The PDK used here is IHP SG13G2 with a modified .lib file: the timing, capacitance and power values were changed, while the .lef, .gds and wire RC files are unchanged. All results below are for the modified .lib, and differ from what the original PDK gives.

`config.mk`:
```
export PLATFORM = ihp-sg13g2
export DESIGN_NAME = vector_sequencer
export DESIGN_NICKNAME = d
export VERILOG_FILES = /design/src/rtl/vecseq_pkg.sv /design/src/rtl/vecseq_mem.sv /design/src/rtl/vector_sequencer.sv
export SDC_FILE = /design/constraint.sdc
export NUM_CORES = 1
export LEC_CHECK = 0
export ABC_AREA = 1
export BUFFER_PORTS_ARGS = -buffer_cell sg13g2_buf_2
export CORE_MARGIN = 22
export CORE_UTILIZATION = 47
export CTS_CLUSTER_DIAMETER = 150
export DETAILED_ROUTE_END_ITERATION = 10
export GPL_TIMING_DRIVEN = 0
export LIB_FILES = /design/modified/sg13g2_stdcell_typ_1p20V_25C.lib
export PLACE_DENSITY = 0.61
export SLEW_MARGIN = 20
export SYNTH_ARGS = -nofsm -noshare
export SYNTH_HDL_FRONTEND = slang
export SYNTH_SLANG_ARGS = --single-unit
```
`constraint.sdc`:
```
create_clock -name clk -period 2.2 [get_ports clk]
set_clock_uncertainty 0.05 [all_clocks]
set_input_delay 0.33 -clock clk [delete_from_list [all_inputs] [get_ports clk]]
set_output_delay 0.33 -clock clk [all_outputs]
set_load 0.005 [all_outputs]
```
`src/rtl/vecseq_pkg.sv`:
```
// ============================================================================
// Module      : vecseq_pkg
// Description : Shared types and helpers for the vector_sequencer block.
// Revision    : 1.0 - initial release
// ============================================================================
`default_nettype none

package vecseq_pkg;

    typedef enum logic [1:0] {
        ST_IDLE = 2'd0,
        ST_RUN  = 2'd1,
        ST_DONE = 2'd2
    } state_t;

    localparam int c_DEF_VEC_W = 42;
    localparam int c_DEF_OUT_W = 8;

    // Default entry layout; the top re-declares it with its own widths.
    typedef struct packed {
        logic [c_DEF_VEC_W-1:0] ctrl;
        logic [c_DEF_OUT_W-1:0] exp;
        logic [c_DEF_OUT_W-1:0] mask;
    } vec_entry_t;

    function automatic int clog2(input int value);
        int r;
        r = 0;
        for (int i = 0; i < 31; i++) begin
            if ((1 << i) < value) begin
                r = i + 1;
            end
        end
        return r;
    endfunction

endpackage : vecseq_pkg

`default_nettype wire

```
`src/rtl/vecseq_mem.sv`:
```
// ============================================================================
// Module      : vecseq_mem
// Description : Single-write / single-read synchronous vector RAM with a
//               registered, resettable read port (read-before-write).
// Revision    : 1.0 - initial release
// ============================================================================
`default_nettype none

module vecseq_mem
    import vecseq_pkg::*;
#(
    parameter int  DEPTH   = 16,
    parameter int  AW      = 4,
    parameter type ENTRY_T = vec_entry_t
) (
    input  logic          clk,
    input  logic          rst,
    input  logic          i_wr_en,
    input  logic [AW-1:0] i_wr_addr,
    input  ENTRY_T        i_wr_data,
    input  logic          i_rd_en,
    input  logic [AW-1:0] i_rd_addr,
    output ENTRY_T        o_rd_data
);

    ENTRY_T r_mem [DEPTH];
    ENTRY_T r_rd_data;

    // Array contents are intentionally not reset.
    always_ff @(posedge clk) begin
        if (i_wr_en) begin
            r_mem[i_wr_addr] <= i_wr_data;
        end
    end

    // Same-edge write is not visible here: the read returns the old entry.
    always_ff @(posedge clk) begin
        if (rst) begin
            r_rd_data <= '0;
        end else if (i_rd_en) begin
            r_rd_data <= r_mem[i_rd_addr];
        end
    end

    assign o_rd_data = r_rd_data;

endmodule : vecseq_mem

`default_nettype wire

```
`src/rtl/vector_sequencer.sv`:
```
// ============================================================================
// Module      : vector_sequencer
// Description : Test-vector player/checker. Replays stored control vectors
//               one per SETTLE-cycle period and, when VECSEQ_CHECK_EN is
//               defined, compares a datapath output against masked expects.
// Revision    : 1.0 - initial release
// ============================================================================
`default_nettype none

module vector_sequencer
    import vecseq_pkg::*;
#(
    parameter int VEC_W       = 42,
    parameter int DEPTH       = 16,
    parameter int OUT_W       = 8,
    parameter int SETTLE      = 1,
    parameter int ERR_W       = 8,
    parameter int STOP_ON_ERR = 0,
    localparam int AW         = (clog2(DEPTH) < 1) ? 1 : clog2(DEPTH)
) (
    input  logic             clk,
    input  logic             rst,
    input  logic             i_start,
    input  logic [AW:0]      i_num_vec,
    input  logic             i_wr_en,
    input  logic [AW-1:0]    i_wr_addr,
    input  logic [VEC_W-1:0] i_wr_ctrl,
    input  logic [OUT_W-1:0] i_wr_exp,
    input  logic [OUT_W-1:0] i_wr_mask,
    input  logic [OUT_W-1:0] i_dut_out,
    output logic [VEC_W-1:0] o_ctrl,
    output logic             o_busy,
    output logic             o_done,
    output logic [AW:0]      o_vec_idx,
    output logic [ERR_W-1:0] o_err_count,
    output logic             o_err_flag,
    output logic [AW:0]      o_first_err_idx
);

    localparam int          SW             = (clog2(SETTLE) < 1) ? 1 : clog2(SETTLE);
    localparam logic [AW:0] c_DEPTH_N      = (AW+1)'(DEPTH);
    localparam logic [SW-1:0] c_SETTLE_LD  = SW'(SETTLE - 1);

    typedef struct packed {
        logic [VEC_W-1:0] ctrl;
`ifdef VECSEQ_CHECK_EN
        logic [OUT_W-1:0] exp;
        logic [OUT_W-1:0] mask;
`endif
    } entry_t;

    state_t           r_state;
    logic [AW:0]      r_num;
    logic [AW:0]      r_vec_idx;
    logic [AW:0]      r_first_err;
    logic [SW-1:0]    r_settle;
    logic             r_busy;
    logic             r_done;
    logic             r_err_flag;
    logic [ERR_W-1:0] r_err_cnt;

    entry_t           w_wr_entry;
    entry_t           w_rd_entry;
    logic             w_idle;
    logic             w_accept;
    logic [AW:0]      w_clamped;
    logic             w_period_end;
    logic             w_last;
    logic             w_mismatch;
    logic             w_stop;
    logic             w_rd_en;
    logic [AW-1:0]    w_rd_addr;
    logic [AW-1:0]    w_next_addr;

    assign w_idle       = (r_state != ST_RUN);
    assign w_accept     = i_start && w_idle;
    assign w_clamped    = (i_num_vec > c_DEPTH_N) ? c_DEPTH_N : i_num_vec;
    assign w_period_end = (r_state == ST_RUN) && (r_settle == '0);
    assign w_last       = (r_vec_idx == (r_num - (AW+1)'(1)));
    assign w_next_addr  = r_vec_idx[AW-1:0] + AW'(1);

`ifdef VECSEQ_CHECK_EN
    localparam bit c_STOP = (STOP_ON_ERR != 0);
    assign w_mismatch = |((i_dut_out ^ w_rd_entry.exp) & w_rd_entry.mask);
`else
    localparam bit c_STOP = 1'b0;
    logic w_unused_inputs;
    assign w_unused_inputs = ^{i_wr_exp, i_wr_mask, i_dut_out};
    assign w_mismatch      = 1'b0;
`endif

    assign w_stop = w_mismatch && c_STOP;

    always_comb begin
        w_wr_entry      = '0;
        w_wr_entry.ctrl = i_wr_ctrl;
`ifdef VECSEQ_CHECK_EN
        w_wr_entry.exp  = i_wr_exp;
        w_wr_entry.mask = i_wr_mask;
`endif
    end

    // The RAM read register doubles as the ctrl output register, so a read
    // is issued only when a new vector must appear on the next edge.
    assign w_rd_en   = (w_accept && (w_clamped != '0)) ||
                       (w_period_end && !w_last && !w_stop);
    assign w_rd_addr = w_accept ? '0 : w_next_addr;

    vecseq_mem #(
        .DEPTH   (DEPTH),
        .AW      (AW),
        .ENTRY_T (entry_t)
    ) u_mem (
        .clk       (clk),
        .rst       (rst),
        .i_wr_en   (i_wr_en && w_idle),
        .i_wr_addr (i_wr_addr),
        .i_wr_data (w_wr_entry),
        .i_rd_en   (w_rd_en),
        .i_rd_addr (w_rd_addr),
        .o_rd_data (w_rd_entry)
    );

    always_ff @(posedge clk) begin
        if (rst) begin
            r_state     <= ST_IDLE;
            r_num       <= '0;
            r_vec_idx   <= '0;
            r_first_err <= '0;
            r_settle    <= '0;
            r_busy      <= 1'b0;
            r_done      <= 1'b0;
            r_err_flag  <= 1'b0;
            r_err_cnt   <= '0;
        end else begin
            case (r_state)
                ST_IDLE, ST_DONE: begin
                    if (i_start) begin
                        r_num       <= w_clamped;
                        r_vec_idx   <= '0;
                        r_first_err <= '0;
                        r_err_flag  <= 1'b0;
                        r_err_cnt   <= '0;
                        if (w_clamped == '0) begin
                            r_state <= ST_DONE;
                            r_busy  <= 1'b0;
                            r_done  <= 1'b1;
                        end else begin
                            r_state  <= ST_RUN;
                            r_settle <= c_SETTLE_LD;
                            r_busy   <= 1'b1;
                            r_done   <= 1'b0;
                        end
                    end
                end
                ST_RUN: begin
                    if (r_settle != '0) begin
                        r_settle <= r_settle - SW'(1);
                    end else begin
                        if (w_mismatch) begin
                            if (r_err_cnt != '1) begin
                                r_err_cnt <= r_err_cnt + ERR_W'(1);
                            end
                            if (!r_err_flag) begin
                                r_first_err <= r_vec_idx;
                            end
                            r_err_flag <= 1'b1;
                        end
                        if (w_last || w_stop) begin
                            r_state <= ST_DONE;
                            r_busy  <= 1'b0;
                            r_done  <= 1'b1;
                        end else begin
                            r_vec_idx <= r_vec_idx + (AW+1)'(1);
                            r_settle  <= c_SETTLE_LD;
                        end
                    end
                end
                default: begin
                    r_state <= ST_IDLE;
                    r_busy  <= 1'b0;
                    r_done  <= 1'b0;
                end
            endcase
        end
    end

    assign o_ctrl          = w_rd_entry.ctrl;
    assign o_busy          = r_busy;
    assign o_done          = r_done;
    assign o_vec_idx       = r_vec_idx;
    assign o_err_count     = r_err_cnt;
    assign o_err_flag      = r_err_flag;
    assign o_first_err_idx = r_first_err;

endmodule : vector_sequencer

`default_nettype wire
```
`ihp-sg13g2_excerpts/config.mk`:
```
# Some lines of ihp-sg13g2/config.mk
# A value set with ?= is a default, which the design's own settings replace.
export DONT_USE_CELLS += \
sg13g2_lgcp_1 \
sg13g2_sighold \
sg13g2_slgcp_1 \
sg13g2_dfrbp_2
export IO_PLACER_V ?= Metal2
export IO_PLACER_H ?= Metal3
export MIN_ROUTING_LAYER    ?= Metal2
export MAX_ROUTING_LAYER    ?= Metal5
```
`ihp-sg13g2_excerpts/tech.lef`:
```
# Some lines of ihp-sg13g2/lef/sg13g2_tech.lef
LAYER Metal1
  TYPE ROUTING ;
  DIRECTION HORIZONTAL ;
  PITCH 0.42 ;
  WIDTH 0.16 ;
END Metal1
LAYER Metal2
  TYPE ROUTING ;
  DIRECTION VERTICAL ;
  PITCH 0.48 ;
  WIDTH 0.20 ;
END Metal2
LAYER Metal3
  TYPE ROUTING ;
  DIRECTION HORIZONTAL ;
  PITCH 0.42 ;
  WIDTH 0.20 ;
END Metal3
LAYER Metal4
  TYPE ROUTING ;
  DIRECTION VERTICAL ;
  PITCH 0.48 ;
  WIDTH 0.20 ;
END Metal4
LAYER Metal5
  TYPE ROUTING ;
  DIRECTION HORIZONTAL ;
  PITCH 0.42 ;
  WIDTH 0.20 ;
END Metal5
# Some lines of ihp-sg13g2/lef/sg13g2_stdcell.lef
SITE CoreSite
  CLASS CORE ;
  SIZE 0.48 BY 3.78 ;
END CoreSite
```
`ihp-sg13g2_excerpts/setRC.tcl`:
```
# Some lines of ihp-sg13g2/setRC.tcl
# Resistance in kohm and capacitance in pF, per um of wire. Final timing uses extracted values instead.
set_layer_rc -layer Metal2 -resistance 2.53519E-03 -capacitance 1.69121E-04
set_layer_rc -layer Metal3 -resistance 1.54329E-03 -capacitance 1.82832E-04
set_layer_rc -layer Metal4 -resistance 6.31424E-04 -capacitance 1.66454E-04
set_layer_rc -layer Metal5 -resistance 6.84051E-04 -capacitance 8.57431E-05
set_wire_rc -signal -resistance 2.07259E-03 -capacitance 1.73072E-04
set_wire_rc -clock -resistance 2.48603E-03 -capacitance 1.44812E-04
```
`ihp-sg13g2_excerpts/modified/cells.lib`:
```
/* modified .lib (not the original values) */
/* An excerpt, not the whole library; the values are the modified ones that the flow read. Cells:
   for some kinds of gate, the type with the most instances after synthesis (run 1). It also covers
   part of the worst setup path after layout (run 1). Delay tables are given for some arcs of that
   path, cut to the rows and columns near its slews and loads. The other tables are samples, cut to
   their first index points. Other cells, attributes and tables are omitted. */
/* /design/modified/sg13g2_stdcell_typ_1p20V_25C.lib (modified) */
library (sg13g2_stdcell_typ_1p20V_25C) {
  delay_model : table_lookup;
  capacitive_load_unit (1,pf);
  leakage_power_unit : "1pW";
  time_unit : "1ns";
  voltage_unit : "1V";
  input_threshold_pct_fall : 50;
  input_threshold_pct_rise : 50;
  nom_voltage : 1.2;
  output_threshold_pct_fall : 50;
  output_threshold_pct_rise : 50;
  slew_lower_threshold_pct_fall : 20;
  slew_lower_threshold_pct_rise : 20;
  slew_upper_threshold_pct_fall : 80;
  slew_upper_threshold_pct_rise : 80;
  power_lut_template (POWER_7x7ds1) {
    variable_1 : input_transition_time;
    variable_2 : total_output_net_capacitance;
  }
  lu_table_template (TIMING_DELAY_7x7ds1) {
    variable_1 : input_net_transition;
    variable_2 : total_output_net_capacitance;
  }
  power_lut_template (passive_POWER_7x1ds1) {
    variable_1 : input_transition_time;
  }
  cell (sg13g2_buf_1) {
    area : 7.2576;
    pin (X) {
      direction : "output";
      function : "A";
      max_capacitance : 0.3;
      timing () {
        related_pin : "A";
        timing_sense : positive_unate;
        timing_type : combinational;
        cell_rise (TIMING_DELAY_7x7ds1) {
          index_1 ("0.0186, 0.0966, 0.174");
          index_2 ("0.0648, 0.108, 0.18");
          values ( \
            "0.221586, 0.33693, 0.529169", \
            "0.254102, 0.369623, 0.561769", \
            "0.274828, 0.390194, 0.582631" \
          );
        }
      }
    }
    pin (A) {
      direction : "input";
      capacitance : 0.00312348;
    }
  }
  cell (sg13g2_buf_2) {
    area : 9.072;
    cell_leakage_power : 99.8498;
    pin (X) {
      direction : "output";
      function : "A";
      max_capacitance : 0.6;
    }
    pin (A) {
      direction : "input";
      capacitance : 0.00361458;
    }
  }
  cell (sg13g2_dfrbpq_1) {
    area : 48.9888;
    cell_leakage_power : 423.728;
    pin (Q) {
      direction : "output";
      function : "IQ";
      max_capacitance : 0.3;
      timing () {
        related_pin : "CLK";
        timing_sense : non_unate;
        timing_type : rising_edge;
        cell_rise (TIMING_DELAY_7x7ds1) {
          index_1 ("0.0186, 0.0966, 0.174");
          index_2 ("0.001, 0.0234");
          values ( \
            "0.10004, 0.141796", \
            "0.124085, 0.166209", \
            "0.140513, 0.18256" \
          );
        }
      }
    }
    pin (CLK) {
      direction : "input";
      capacitance : 0.0025758;
      internal_power () {
        rise_power (passive_POWER_7x1ds1) {
          index_1 ("0.0186, 0.0966");
          values ( \
            "0.0154655, 0.0149247" \
          );
        }
      }
    }
    pin (D) {
      direction : "input";
      capacitance : 0.00132025;
    }
    pin (RESET_B) {
      direction : "input";
      capacitance : 0.00473059;
    }
    ff (IQ,IQN) {
      clear : "RESET_B'";
      clocked_on : "CLK";
      next_state : "D";
    }
  }
  cell (sg13g2_inv_1) {
    area : 5.4432;
    cell_leakage_power : 36.5419;
    pin (Y) {
      direction : "output";
      function : "!(A)";
      max_capacitance : 0.3;
      timing () {
        related_pin : "A";
        timing_sense : negative_unate;
        timing_type : combinational;
        cell_fall (TIMING_DELAY_7x7ds1) {
          index_1 ("0.0186, 0.0966");
          index_2 ("0.001, 0.0234");
          values ( \
            "0.0131233, 0.0476178", \
            "0.0261916, 0.077781" \
          );
        }
      }
    }
    pin (A) {
      direction : "input";
      capacitance : 0.00260938;
    }
  }
  cell (sg13g2_nand2_1) {
    area : 7.2576;
    cell_leakage_power : 55.247;
    pin (Y) {
      direction : "output";
      function : "!(A*B)";
      max_capacitance : 0.3;
      internal_power () {
        related_pin : "B";
        rise_power (POWER_7x7ds1) {
          index_1 ("0.0186, 0.0966");
          index_2 ("0.001, 0.0234, 0.039");
          values ( \
            "0.00295395, 0.00317737, 0.00314", \
            "0.00272294, 0.00297123, 0.0029791" \
          );
        }
      }
    }
    pin (A) {
      direction : "input";
      capacitance : 0.00288593;
    }
    pin (B) {
      direction : "input";
      capacitance : 0.00297812;
    }
  }
  cell (sg13g2_nand3_1) {
    area : 9.072;
    pin (Y) {
      direction : "output";
      function : "!(A*B*C)";
      max_capacitance : 0.3;
      timing () {
        related_pin : "B";
        timing_sense : negative_unate;
        timing_type : combinational;
        cell_fall (TIMING_DELAY_7x7ds1) {
          index_1 ("0.0186, 0.0966, 0.174");
          index_2 ("0.001, 0.0234");
          values ( \
            "0.0341215, 0.120732", \
            "0.0507526, 0.142762", \
            "0.0617196, 0.162951" \
          );
        }
      }
      timing () {
        related_pin : "C";
        timing_sense : negative_unate;
        timing_type : combinational;
        cell_fall (TIMING_DELAY_7x7ds1) {
          index_1 ("0.0186, 0.0966, 0.174, 0.3294, 0.6408");
          index_2 ("0.001, 0.0234, 0.039, 0.0648, 0.108");
          values ( \
            "0.0365767, 0.123208, 0.182684, 0.281129, 0.445643", \
            "0.0530515, 0.143208, 0.203002, 0.301523, 0.466269", \
            "0.063929, 0.160117, 0.220699, 0.319438, 0.484274", \
            "0.0788794, 0.189075, 0.253146, 0.354022, 0.519411", \
            "0.0983866, 0.237037, 0.308755, 0.41737, 0.588746" \
          );
        }
      }
    }
    pin (A) {
      direction : "input";
      capacitance : 0.00287977;
    }
    pin (B) {
      direction : "input";
      capacitance : 0.00300949;
    }
    pin (C) {
      direction : "input";
      capacitance : 0.00297917;
    }
  }
  cell (sg13g2_nor2_1) {
    area : 7.2576;
    cell_leakage_power : 42.291;
    pin (Y) {
      direction : "output";
      function : "!(A+B)";
      max_capacitance : 0.3;
      timing () {
        related_pin : "A";
        timing_sense : negative_unate;
        timing_type : combinational;
        cell_rise (TIMING_DELAY_7x7ds1) {
          index_1 ("0.0186, 0.0966");
          index_2 ("0.001, 0.0234, 0.039");
          values ( \
            "0.0360752, 0.148709, 0.225919", \
            "0.0564251, 0.175474, 0.252944" \
          );
        }
      }
    }
    pin (A) {
      direction : "input";
      capacitance : 0.00392248;
    }
    pin (B) {
      direction : "input";
      capacitance : 0.00376559;
    }
  }
  cell (sg13g2_o21ai_1) {
    area : 9.072;
    cell_leakage_power : 69.652;
    pin (Y) {
      direction : "output";
      function : "!((A1+A2)*B1)";
      max_capacitance : 0.3;
      timing () {
        related_pin : "A1";
        timing_sense : negative_unate;
        timing_type : combinational;
        cell_rise (TIMING_DELAY_7x7ds1) {
          index_1 ("0.0186, 0.0966");
          index_2 ("0.001, 0.0234");
          values ( \
            "0.0441154, 0.147594", \
            "0.0629299, 0.168981" \
          );
        }
      }
      internal_power () {
        related_pin : "B1";
        rise_power (POWER_7x7ds1) {
          index_1 ("0.0186, 0.0966");
          index_2 ("0.001, 0.0234");
          values ( \
            "0.00224398, 0.00292447", \
            "0.00204077, 0.00261173" \
          );
        }
      }
    }
    pin (A1) {
      direction : "input";
      capacitance : 0.00333783;
    }
    pin (A2) {
      direction : "input";
      capacitance : 0.00330719;
    }
    pin (B1) {
      direction : "input";
      capacitance : 0.00317753;
    }
  }
  cell (sg13g2_tiehi) {
    area : 7.2576;
    cell_leakage_power : 34.8397;
    pin (L_HI) {
      direction : "output";
      function : "1";
    }
  }
  cell (sg13g2_xnor2_1) {
    area : 14.5152;
    cell_leakage_power : 124.651;
    pin (Y) {
      direction : "output";
      function : "!(A^B)";
      max_capacitance : 0.3;
      timing () {
        related_pin : "A";
        timing_sense : non_unate;
        timing_type : combinational;
        cell_rise (TIMING_DELAY_7x7ds1) {
          index_1 ("0.0186, 0.0966, 0.174");
          index_2 ("0.001, 0.0234");
          values ( \
            "0.0348135, 0.119306", \
            "0.0524402, 0.139893", \
            "0.0633902, 0.157675" \
          );
        }
      }
    }
    pin (A) {
      direction : "input";
      capacitance : 0.0053407;
    }
    pin (B) {
      direction : "input";
      capacitance : 0.00483389;
    }
  }
}
```
Results with the modified .lib:
# [Use of the excerpt's cells after synthesis (run 1)]
[synth_cell_usage] cell_type="nand2_1" count=1193 total_area_um2=8658.3
[synth_cell_usage] cell_type="dfrbpq_1" count=726 total_area_um2=35565.9
[synth_cell_usage] cell_type="o21ai_1" count=712 total_area_um2=6459.3
[synth_cell_usage] cell_type="nand3_1" count=560 total_area_um2=5080.3
[synth_cell_usage] cell_type="inv_1" count=315 total_area_um2=1714.6
[synth_cell_usage] cell_type="buf_2" count=185 total_area_um2=1678.3
[synth_cell_usage] cell_type="buf_1" count=127 total_area_um2=921.7
[synth_cell_usage] cell_type="xnor2_1" count=5 total_area_um2=72.6
[synth_cell_usage] cell_type="nor2_1" count=3 total_area_um2=21.8
[synth_cell_usage] cell_type="tiehi" count=1 total_area_um2=7.3
[synth_cell_usage] cell_type="types not in the excerpt (10)" count=671 total_area_um2=7362.8
[synth_cell_usage] cell_type="total" count=4498 total_area_um2=67542.9

# [Cell delays on the worst setup path of the routed design (run 1)]
# Loads are pin plus wire capacitance. Wire resistance can move a delay away from a plain table lookup.
[layout_path_start] path_kind="reg-to-reg" launch_clk_at_ns=0.3826
[layout_path_arcs] cell_type="dfrbpq_1" arc="CLK->Q" edges="rise->rise" input_wire_delay_ns=0.0000 input_transition_ns=0.0232 fanout=2 output_load_pF=0.0179 cell_delay_ns=0.1328 out_arrival_ns=0.5155
[layout_path_arcs] cell_type="buf_8" arc="A->X" edges="rise->rise" input_wire_delay_ns=0.0002 input_transition_ns=0.0514 fanout=7 output_load_pF=0.0387 cell_delay_ns=0.0830 out_arrival_ns=0.5986
[layout_path_arcs] cell_type="nand3_1" arc="B->Y" edges="rise->fall" input_wire_delay_ns=0.0005 input_transition_ns=0.0315 fanout=3 output_load_pF=0.0121 cell_delay_ns=0.0802 out_arrival_ns=0.6792
[layout_path_arcs] cell_type="nand2b_1" arc="A_N->Y" edges="fall->fall" input_wire_delay_ns=0.0001 input_transition_ns=0.0772 fanout=3 output_load_pF=0.0158 cell_delay_ns=0.0962 out_arrival_ns=0.7755
[layout_path_arcs] cell_type="nand3_1" arc="A->Y" edges="fall->rise" input_wire_delay_ns=0.0001 input_transition_ns=0.0663 fanout=1 output_load_pF=0.0064 cell_delay_ns=0.0372 out_arrival_ns=0.8128
[layout_path_arcs] cell_type="buf_4" arc="A->X" edges="rise->rise" input_wire_delay_ns=0.0001 input_transition_ns=0.0309 fanout=3 output_load_pF=0.0265 cell_delay_ns=0.0942 out_arrival_ns=0.9071
[layout_path_arcs] cell_type="buf_8" arc="A->X" edges="rise->rise" input_wire_delay_ns=0.0004 input_transition_ns=0.0405 fanout=3 output_load_pF=0.0320 cell_delay_ns=0.0754 out_arrival_ns=0.9830
[layout_path_arcs] cell_type="buf_1" arc="A->X" edges="rise->rise" input_wire_delay_ns=0.0002 input_transition_ns=0.0282 fanout=8 output_load_pF=0.0912 cell_delay_ns=0.2934 out_arrival_ns=1.2766
[layout_path_arcs] cell_type="buf_2" arc="A->X" edges="rise->rise" input_wire_delay_ns=0.0051 input_transition_ns=0.3590 fanout=3 output_load_pF=0.0388 cell_delay_ns=0.2122 out_arrival_ns=1.4939
[layout_path_arcs] cell_type="buf_1" arc="A->X" edges="rise->rise" input_wire_delay_ns=0.0005 input_transition_ns=0.0911 fanout=8 output_load_pF=0.1197 cell_delay_ns=0.3965 out_arrival_ns=1.8910
[layout_path_arcs] cell_type="nand3_1" arc="C->Y" edges="rise->fall" input_wire_delay_ns=0.0049 input_transition_ns=0.4687 fanout=1 output_load_pF=0.0042 cell_delay_ns=0.1051 out_arrival_ns=2.0010
[layout_path_arcs] cell_type="nand3_1" arc="A->Y" edges="fall->rise" input_wire_delay_ns=0.0000 input_transition_ns=0.0644 fanout=1 output_load_pF=0.0139 cell_delay_ns=0.0528 out_arrival_ns=2.0538
[layout_path_arcs] cell_type="nand3_1" arc="C->Y" edges="rise->fall" input_wire_delay_ns=0.0003 input_transition_ns=0.0928 fanout=1 output_load_pF=0.0558 cell_delay_ns=0.2643 out_arrival_ns=2.3184
[layout_path_arcs] cell_type="nand2_1" arc="B->Y" edges="fall->rise" input_wire_delay_ns=0.0035 input_transition_ns=0.3244 fanout=1 output_load_pF=0.0031 cell_delay_ns=0.0615 out_arrival_ns=2.3834
[layout_path_arcs] cell_type="inv_1" arc="A->Y" edges="rise->fall" input_wire_delay_ns=0.0000 input_transition_ns=0.0485 fanout=1 output_load_pF=0.0019 cell_delay_ns=0.0198 out_arrival_ns=2.4033
[layout_path_end] t_arrival_ns=2.4033 t_required_ns=2.4635 slack_ns=0.0602

Results with the modified .lib:
==> results of run 1 <==
==> cells by family after synthesis <==
logic type      count (synthesis)
simple gates                 2332
flops                         726
buf+inv                       719
compound gates                712
xor+xnor                        7
other cells                     2
==> layout make-up <==
type                            instances  area [um^2]
Antenna cell                            1         5.44
Buffer                                401         4370
Clock buffer                          114         5140
Fill cell                            8050        61400
Inverter                              318         1740
Multi-Input combinational cell       3051        25900
Sequential cell                       726        35600
Tie cell                              740         5370
Timing Repair Buffer                  467         3690
==> flip-flops by register name, summed over array words and instances, names as in the netlist <==
signal and count:
u_mem.o_rd_data 42, o_vec_idx 5, u_mem.r_mem 672, r_state 2
r_num 5
==> where the power goes <==
group	internal [mW]	switching, mW
Sequential	30.4	0.922
Clock	6.35	4.58
Combinational	3.58	4.18
Total	40.4	9.68
==> synth_stat cells <==
| master | number | share of area (%) |
|---|---|---|
| nand2_1 | 1193 | 13 |
| dfrbpq_1 | 726 | 53 |
| o21ai_1 | 712 | 9.6 |
| nand3_1 | 560 | 7.5 |
| nand2b_1 | 486 | 6.5 |
| inv_1 | 315 | 2.5 |
| buf_2 | 185 | 2.5 |
| buf_1 | 127 | 1.4 |
| nand3b_1 | 83 | 1.6 |
| buf_4 | 44 | 0.95 |
| buf_8 | 42 | 1.5 |
| nand2_2 | 6 | 0.097 |
| xnor2_1 | 5 | 0.11 |
| buf_16 | 3 | 0.20 |
| inv_2 | 3 | 0.032 |
| nor2_1 | 3 | 0.032 |
| xor2_1 | 2 | 0.043 |
| nand4_1 | 1 | 0.016 |
| tiehi | 1 | 0.011 |
| tielo | 1 | 0.011 |
==> per-stage QoR <==
| step | instances | hold slack (ns) | instance area, um^2 |
|---|---|---|---|
| after floorplan | 5236 | 0.114 | 72900 |
| after global placement | 5339 | 0.119 | 73800 |
| after detailed placement | 5696 | 0.122 | 76400 |
| after CTS | 5816 | 0.00550 | 81700 |
| after global routing | 5817 | 0.00945 | 81700 |
| final | 5818 | 0.110 | 81700 |
==> path summary, 6_finish.rpt <==
kind                             from             endpoint  cells after the start
setup reg to reg         o_vec_idx[1]  u_mem.o_rd_data[30]                     14
setup / recovery         o_vec_idx[1]  u_mem.o_rd_data[30]                     14
hold / removal           i_wr_ctrl[0]   u_mem.r_mem[14][0]                      3
hold reg to reg   u_mem.r_mem[15][28]  u_mem.r_mem[15][28]                      2
==> layer usage <==
layer	track usage (%)	up-vias	share of wire (%)	wire length, um
Metal5	0.812	-	1.8	4600
Metal4	3.14	192	11	27600
Metal3	30.4	2193	47	117000
Metal2	37.6	17200	41	102000
Metal1	-	16900	-	-
==> critical path: cells and delay by family (launching register included) <==
family	cells	cell delay, ns
flops	1	0.13
buf+inv	7	1.17
simple gates	7	0.70
==> placed cells by master, fill, tap and decap left out, types with 45 or more instances in the layout <==
cell type / instances
nand2b_1: 486
o21ai_1: 712
buf_4: 45
buf_1: 455
nand3b_1: 83
nand3_1: 560
buf_16: 116
buf_2: 318
inv_1: 315
tiehi: 726
nand2_1: 1193
dfrbpq_1: 726
==> repair_timing <==
item,CTS,global route
hold buffers,6,0
gates resized for setup,21,9
hold endpoints to repair,6,0
endpoints found under the setup margin,35,18
==> results.sh, run 1 <==
export IMPL_status="finished, violations left"
export IMPL_violations="max-fanout violations"
export IMPL_tns_ns=0
export IMPL_cp_required_ns=2.46
export IMPL_final_antenna_net_count=0
export IMPL_dr_pass1_iters=5
export IMPL_fp_dieH_um=423
export IMPL_drv_fanout=1
export IMPL_via_count=36400
export IMPL_synth_area_per_cell_um2=15.0
export IMPL_worstSetupEndpointType="register"
export IMPL_worstMarginPinSlew_ns=0.658
export IMPL_period_minus_slack_ns=2.14
export IMPL_io_buffers=103
export IMPL_yosysUniqueCellTypes=20
export IMPL_drc_errors=0
export IMPL_startpoint_type="register"
export IMPL_synth_simple_area_share_pct=28.6
export IMPL_cp_max_fo=8
export IMPL_die_w_um=423
export IMPL_clock_latency_ns=0.38
export IMPL_ys_seq_area_share_pct=52.7
export IMPL_path_cells="buf_8, nand3_1, nand2b_1, nand3_1, buf_4, buf_8, buf_1, buf_2, buf_1, nand3_1, nand3_1, nand3_1, nand2_1, inv_1"
export IMPL_final_max_slew_violation_count=0
export IMPL_pin_count=142
export IMPL_cts_buffers=108
export IMPL_start_util_pct=47.2
export IMPL_fmax_mhz=467
export IMPL_utilization_pct=57.1
export IMPL_ys_warn_count=1
export IMPL_cts_tree="built"
export IMPL_setup_viol=0
export IMPL_routed_wl_mm=251
export IMPL_antenna_found_initial=2
export IMPL_die_area_um2=179000
export IMPL_hold_viol=0
export IMPL_taps=0
export IMPL_rsz0062_at_grt="no"
export IMPL_dpl_worst_slack_ns=-0.572
export IMPL_synthXorXnorAreaFrac_pct=0.150
export IMPL_wl_per_cell_um=43.1
export IMPL_p_leak_nw=2640
export IMPL_cts_root_buf="buf_16"
export IMPL_vias_per_cell=6.26
export IMPL_grt_ovfl_total=0
export IMPL_irDropWorstVdd_mv=19.8
export IMPL_p_total_mw=50.0
export IMPL_rrSetupSlack_ns=0.06
export IMPL_synthMuxAreaShare_pct=0
export IMPL_grt_use_total_pct=17.8
export IMPL_slowest_stage="buf_1"
export IMPL_grt_max_degree=17
export IMPL_htree_levels=4
export IMPL_layout_drive_gt1_share_pct=9.11
export IMPL_syn2layout_area_growth_pct=21.0
export IMPL_drt_iter0_drc=3436
export IMPL_max_cap_violations=0
export IMPL_criticalPathCategory="reg2reg"
export IMPL_synth_compound_area_share_pct=9.56
export IMPL_cp_slowest_stage_delay_ns=0.40
export IMPL_slew_headroom_pct=73.8
export IMPL_postSynthRegisterBits=726
export IMPL_fin_nets=5892
export IMPL_fin_crit_sh_pct=97.3
export IMPL_crit_path_frequent_cell="nand3_1"
export IMPL_clockBufferDepth=3
export IMPL_place_hpwl_mm=200
export IMPL_pwr_density_cell_nw_per_um2=612
export IMPL_first_global_vias=33700
export IMPL_synthCells=4498
export IMPL_hold_class="in2reg"
export IMPL_clk_pin_slew_ns=0.03
export IMPL_postCtsSetupBuffers=0
export IMPL_postLayoutSetupSlackWorst_ns=0.0602
export IMPL_grt_pass1_wl_mm=329
export IMPL_synth_comb_area_leader="simple AND/OR/NAND/NOR gates"
export IMPL_gp_congestion=0.516
export IMPL_num_rows=100
export IMPL_worst_ep_arrival_time_ns=2.40
export IMPL_core_area_um2=143000
export IMPL_syn_area_um2=67500
export IMPL_clock_sinks=726
Note: power is estimated with default switching activity, not from simulation.
==> inputs of run 2 (changes only) <==
Settings changed: PLACE_DENSITY 0.61 to 0.65.
Results with the modified .lib:
==> results.sh, run 2 (synthesis gave the netlist of run 1 again) <==
export IMPL_drt_iter0_drc=3942
export IMPL_final_antenna_net_count=0
export IMPL_final_common_cell="nand2_1"
export IMPL_cts_tree="built"
export IMPL_fin_crit_sh_pct=99.2
export IMPL_grt_use_total_pct=18.0
export IMPL_status="finished, violations left"
export IMPL_drv_fanout=1
export IMPL_via_count=37100
export IMPL_die_w_um=423
export IMPL_worstSetupEndpointType="register"
export IMPL_clk_pin_slew_ns=0.02
export IMPL_top_register="u_mem.r_mem"
export IMPL_gp_congestion=0.532
export IMPL_place_area_um2=76400
export IMPL_io_buffers=103
export IMPL_vias_per_cell=6.38
export IMPL_syn2layout_area_growth_pct=21.0
export IMPL_hp_start="i_num_vec[4]"
export IMPL_dpl_worst_slack_ns=-0.562
export IMPL_p_leak_nw=2640
export IMPL_largest_reg_flops=672
export IMPL_stdcell_area_um2=81700
export IMPL_startpoint_type="register"
export IMPL_fp_dieH_um=423
export IMPL_postCtsSetupBuffers=0
export IMPL_rr_worst_depth=14
export IMPL_num_rows=100
export IMPL_rrSetupSlack_ns=0.02
export IMPL_rr_startpoint="r_state[0]"
export IMPL_tns_ns=0
export IMPL_hold_class="in2reg"
export IMPL_routed_wl_mm=254
export IMPL_die_area_um2=179000
export IMPL_place_hpwl_mm=201
export IMPL_postLayoutSetupSlackWorst_ns=0.0174
export IMPL_cts_root_buf="buf_16"
export IMPL_antenna_found_initial=1
export IMPL_drc_errors=0
export IMPL_highest_layer="Metal5"
export IMPL_fmax_mhz=458
export IMPL_taps=0
export IMPL_period_minus_slack_ns=2.18
export IMPL_wl_metal4_mm=34.4
export IMPL_cp_max_fo=8
export IMPL_layout_common_cells="nand2_1 (1193), dfrbpq_1 (726), tiehi (726)"
export IMPL_rsz0062_at_grt="no"
export IMPL_start_util_pct=47.2
export IMPL_violations="max-fanout violations"
export IMPL_grt_max_degree=17
export IMPL_nFillCells=8007
export IMPL_dr_pass1_iters=5
export IMPL_utilization_pct=57.1
export IMPL_fin_nets=5891
export IMPL_htree_levels=4
export IMPL_worst_ep_arrival_time_ns=2.44
export IMPL_metal2_length_mm=101
export IMPL_reg2reg_to="u_mem.o_rd_data[38]"
export IMPL_clockBufferDepth=3
export IMPL_max_cap_violations=0
export IMPL_layout_drive_gt1_share_pct=8.96
export IMPL_slew_headroom_pct=76.7
export IMPL_clock_latency_ns=0.38
export IMPL_wl_metal3_mm=113
export IMPL_wl_per_cell_um=43.7
export IMPL_min_to="r_num[4]"
export IMPL_criticalPathCategory="reg2reg"
export IMPL_pwr_density_cell_nw_per_um2=613
export IMPL_grt_ovfl_total=0
export IMPL_hold_depth=5
export IMPL_first_global_vias=34100
export IMPL_hold_viol=0
export IMPL_pin_count=142
export IMPL_core_area_um2=143000
export IMPL_setup_viol=0
export IMPL_clock_sinks=726
export IMPL_final_max_slew_violation_count=0
export IMPL_worstMarginPinSlew_ns=0.583
export IMPL_cts_buffers=108
export IMPL_cp_required_ns=2.46
export IMPL_grt_pass1_wl_mm=333
export IMPL_irDropWorstVdd_mv=29.1
run 2: power by group:
part / internal, mW / switching, mW / total (mW)
Clock: 6.35 / 4.62 / 11.0
Sequential: 30.4 / 0.940 / 31.4
Combinational: 3.58 / 4.18 / 7.76
Total: 40.4 / 9.75 / 50.1
run 2: cell type report:
type / instances / area, um^2 / share of cell area, %
diodes: 3 / 16.3 / 0.0200
plain buffers: 401 / 4370 / 5.34
clock buffers: 114 / 5140 / 6.29
inverters: 318 / 1740 / 2.13
multi-input cells: 3051 / 25900 / 31.7
flip-flops and latches: 726 / 35600 / 43.5
tie cells: 740 / 5370 / 6.57
repair buffers: 466 / 3650 / 4.47
run 2: how the worst max path moves through the flow:
stage               depth (start not counted)         start  slack (ns)             endpoint
floorplan                                  15       i_start        1.09  u_mem.o_rd_data[10]
global placement                           12       i_start        0.46  u_mem.o_rd_data[38]
detailed placement                         16       i_start       -0.56  u_mem.o_rd_data[26]
CTS                                        16    r_state[0]        0.01  u_mem.o_rd_data[35]
global route                               18  o_vec_idx[0]       0.003  u_mem.o_rd_data[25]
finish                                     14    r_state[0]        0.02  u_mem.o_rd_data[38]
run 2: per-stage QoR:
| step | std cells | total power, mW | hold WS, ns |
|---|---|---|---|
| finish | 5819 | 50.1 | 0.0921 |
| floorplan | 5236 | 36.3 | 0.114 |
| detailed placement | 5696 | 39.0 | 0.122 |
| global route | 5819 | 51.1 | 0.00409 |
| global placement | 5339 | 38.4 | 0.119 |
| CTS | 5815 | 49.7 | 0.00555 |
run 2: worst max-delay path: stages, from the launching register on:
cell	delay [ns]
dfrbpq_1	0.15
nand2_2	0.07
nand2_1	0.05
buf_8	0.09
nand2_2	0.09
inv_1	0.06
buf_8	0.08
buf_8	0.08
buf_1	0.42
buf_2	0.25
buf_1	0.41
nand3_1	0.10
nand3_1	0.12
nand2_1	0.05
inv_1	0.02
run 2: per-layer routing:
layer	GRT usage, %	up-vias
Metal4	4.86	303
Metal2	37.7	17300
Metal1	-	16900
Metal3	29.3	2655
Metal5	1.22	-
run 2: repair_timing:
item	in CTS	in global routing
setup endpoints to repair	32	22
resized for setup	11	10
hold buffers	5	0
hold endpoints to repair	5	0
==> inputs of run 3 (changes only) <==
Settings changed: CORE_ASPECT_RATIO from default to 2.
Results with the modified .lib:
==> results.sh, run 3 (synthesis gave the netlist of run 1 again) <==
export IMPL_reg2reg_to="u_mem.o_rd_data[27]"
export IMPL_criticalPathCategory="reg2reg"
export IMPL_grt_ovfl_total=0
export IMPL_taps=0
export IMPL_max_cap_violations=0
export IMPL_slew_headroom_pct=75.3
export IMPL_final_common_cell="nand2_1"
export IMPL_gp_congestion=0.583
export IMPL_cp_max_fo=8
export IMPL_period_minus_slack_ns=2.19
export IMPL_fin_crit_sh_pct=99.6
export IMPL_stdcell_area_um2=81800
export IMPL_rrSetupSlack_ns=0.008
export IMPL_final_max_slew_violation_count=0
export IMPL_cp_slowest_stage_delay_ns=0.35
export IMPL_rr_worst_depth=15
export IMPL_crit_path_frequent_cell="buf_8"
export IMPL_rsz0062_at_grt="no"
export IMPL_cp_required_ns=2.44
export IMPL_place_area_um2=76400
export IMPL_fmax_mhz=456
export IMPL_grt_pass1_wl_mm=352
export IMPL_rr_startpoint="r_state[0]"
export IMPL_hold_viol=0
export IMPL_layout_drive_gt1_share_pct=8.88
export IMPL_htree_levels=4
export IMPL_cts_root_buf="buf_16"
export IMPL_largest_reg_flops=672
export IMPL_syn2layout_area_growth_pct=21.1
export IMPL_path_buf_inv=9
export IMPL_min_to="r_state[1]"
export IMPL_fin_nets=5899
export IMPL_path_cells="nand2_2, nand2_1, buf_8, nand2_2, inv_1, buf_8, buf_1, buf_8, buf_2, buf_2, buf_1, nand3_1, nand3_1, nand2_1, inv_1"
export IMPL_routed_wl_mm=272
export IMPL_cpLargestDelayFamily="buffers and inverters"
export IMPL_irDropWorstVdd_mv=16.3
export IMPL_postLayoutSetupSlackWorst_ns=0.00794
export IMPL_hold_class="in2reg"
export IMPL_top_register="u_mem.r_mem"
export IMPL_startpoint_type="register"
export IMPL_hold_depth=4
export IMPL_clock_sinks=726
export IMPL_fp_dieH_um=580
export IMPL_grt_use_total_pct=19.2
export IMPL_setup_viol=0
export IMPL_place_hpwl_mm=226
export IMPL_nFillCells=8123
export IMPL_clk_pin_slew_ns=0.02
export IMPL_first_global_vias=33700
export IMPL_clock_latency_ns=0.39
export IMPL_clockBufferDepth=3
export IMPL_die_w_um=312
export IMPL_pin_count=142
export IMPL_p_leak_nw=2600
export IMPL_worstMarginPinSlew_ns=0.619
export IMPL_drc_errors=0
export IMPL_dpl_worst_slack_ns=-0.568
export IMPL_insertedDiodeCount=0
export IMPL_wl_per_cell_um=46.8
export IMPL_pwr_density_cell_nw_per_um2=614
export IMPL_num_rows=141
export IMPL_antenna_found_initial=5
export IMPL_hp_start="i_start"
export IMPL_via_count=38700
export IMPL_grt_max_degree=17
export IMPL_worstSetupEndpointType="register"
export IMPL_drv_fanout=1
export IMPL_layout_common_cells="nand2_1 (1193), dfrbpq_1 (726), tiehi (726)"
export IMPL_violations="max-fanout violations"
export IMPL_drt_iter0_drc=5328
export IMPL_worst_ep_arrival_time_ns=2.44
export IMPL_io_buffers=103
export IMPL_final_antenna_net_count=0
export IMPL_cts_buffers=108
export IMPL_slowest_stage="buf_1"
export IMPL_die_area_um2=181000
export IMPL_dr_pass1_iters=5
export IMPL_start_util_pct=47.3
export IMPL_vias_per_cell=6.64
export IMPL_cts_tree="built"
export IMPL_status="finished, violations left"
export IMPL_core_area_um2=143000
run 3: worst min-delay path, delay by kind of cell:
kind            cells  cell delay (ns)
buf+inv             2             0.08
compound gates      1             0.04
simple gates        1             0.02
run 3: metrics by stage:
step	util, %	setup TNS [ns]	total power [mW]	std cells	hold slack (ns)
after floorplan	-	0	36.3	5236	0.114
after global placement	51.7	0	38.5	5339	0.119
after detailed placement	53.5	-11.61	39.1	5697	0.122
after CTS	57.3	0	49.8	5821	0.00464
after global routing	57.3	0	51.2	5824	0.000150
final	57.3	0	50.3	5824	0.0830
run 3: layout make-up:
cell class              count  area (um^2)  share of cell area (%)
repair buffers            474         3780                    4.62
tie cells                 740         5370                    6.56
clock buffers             114         5140                    6.28
inverters                 318         1740                    2.12
flip-flops and latches    726        35600                    43.5
multi-input cells        3051        25900                    31.6
plain buffers             401         4370                    5.34
run 3: how the worst max path moves through the flow:
stage	cells after the start	slack (ns)	start	endpoint
floorplan	15	1.09	i_start	u_mem.o_rd_data[10]
global placement	16	0.50	i_start	u_mem.o_rd_data[2]
detailed placement	17	-0.57	i_start	u_mem.o_rd_data[4]
CTS	17	0.007	r_state[0]	u_mem.o_rd_data[31]
global route	16	0.007	r_state[0]	u_mem.o_rd_data[41]
finish	15	0.008	r_state[0]	u_mem.o_rd_data[27]
run 3: report_power, final:
group	internal [mW]	switching, mW
logic	3.59	4.32
registers	30.4	0.958
clock network	6.35	4.61
run 3: what timing repair did:
| item | CTS | global route |
|---|---|---|
| resized for setup | 9 | 9 |
| endpoints found under the setup margin | 26 | 26 |
| setup buffers | 0 | 0 |
| hold endpoints to repair | 22 | 6 |
| hold buffers | 10 | 3 |
run 3: metal layers:
| metal | vias to the layer above | track usage [%] | wire, um |
|---|---|---|---|
| Metal5 | - | 0 | 928 |
| Metal4 | 201 | 12.8 | 68800 |
| Metal3 | 3444 | 22.2 | 89200 |
| Metal2 | 18200 | 45.8 | 114000 |
| Metal1 | 16900 | - | - |
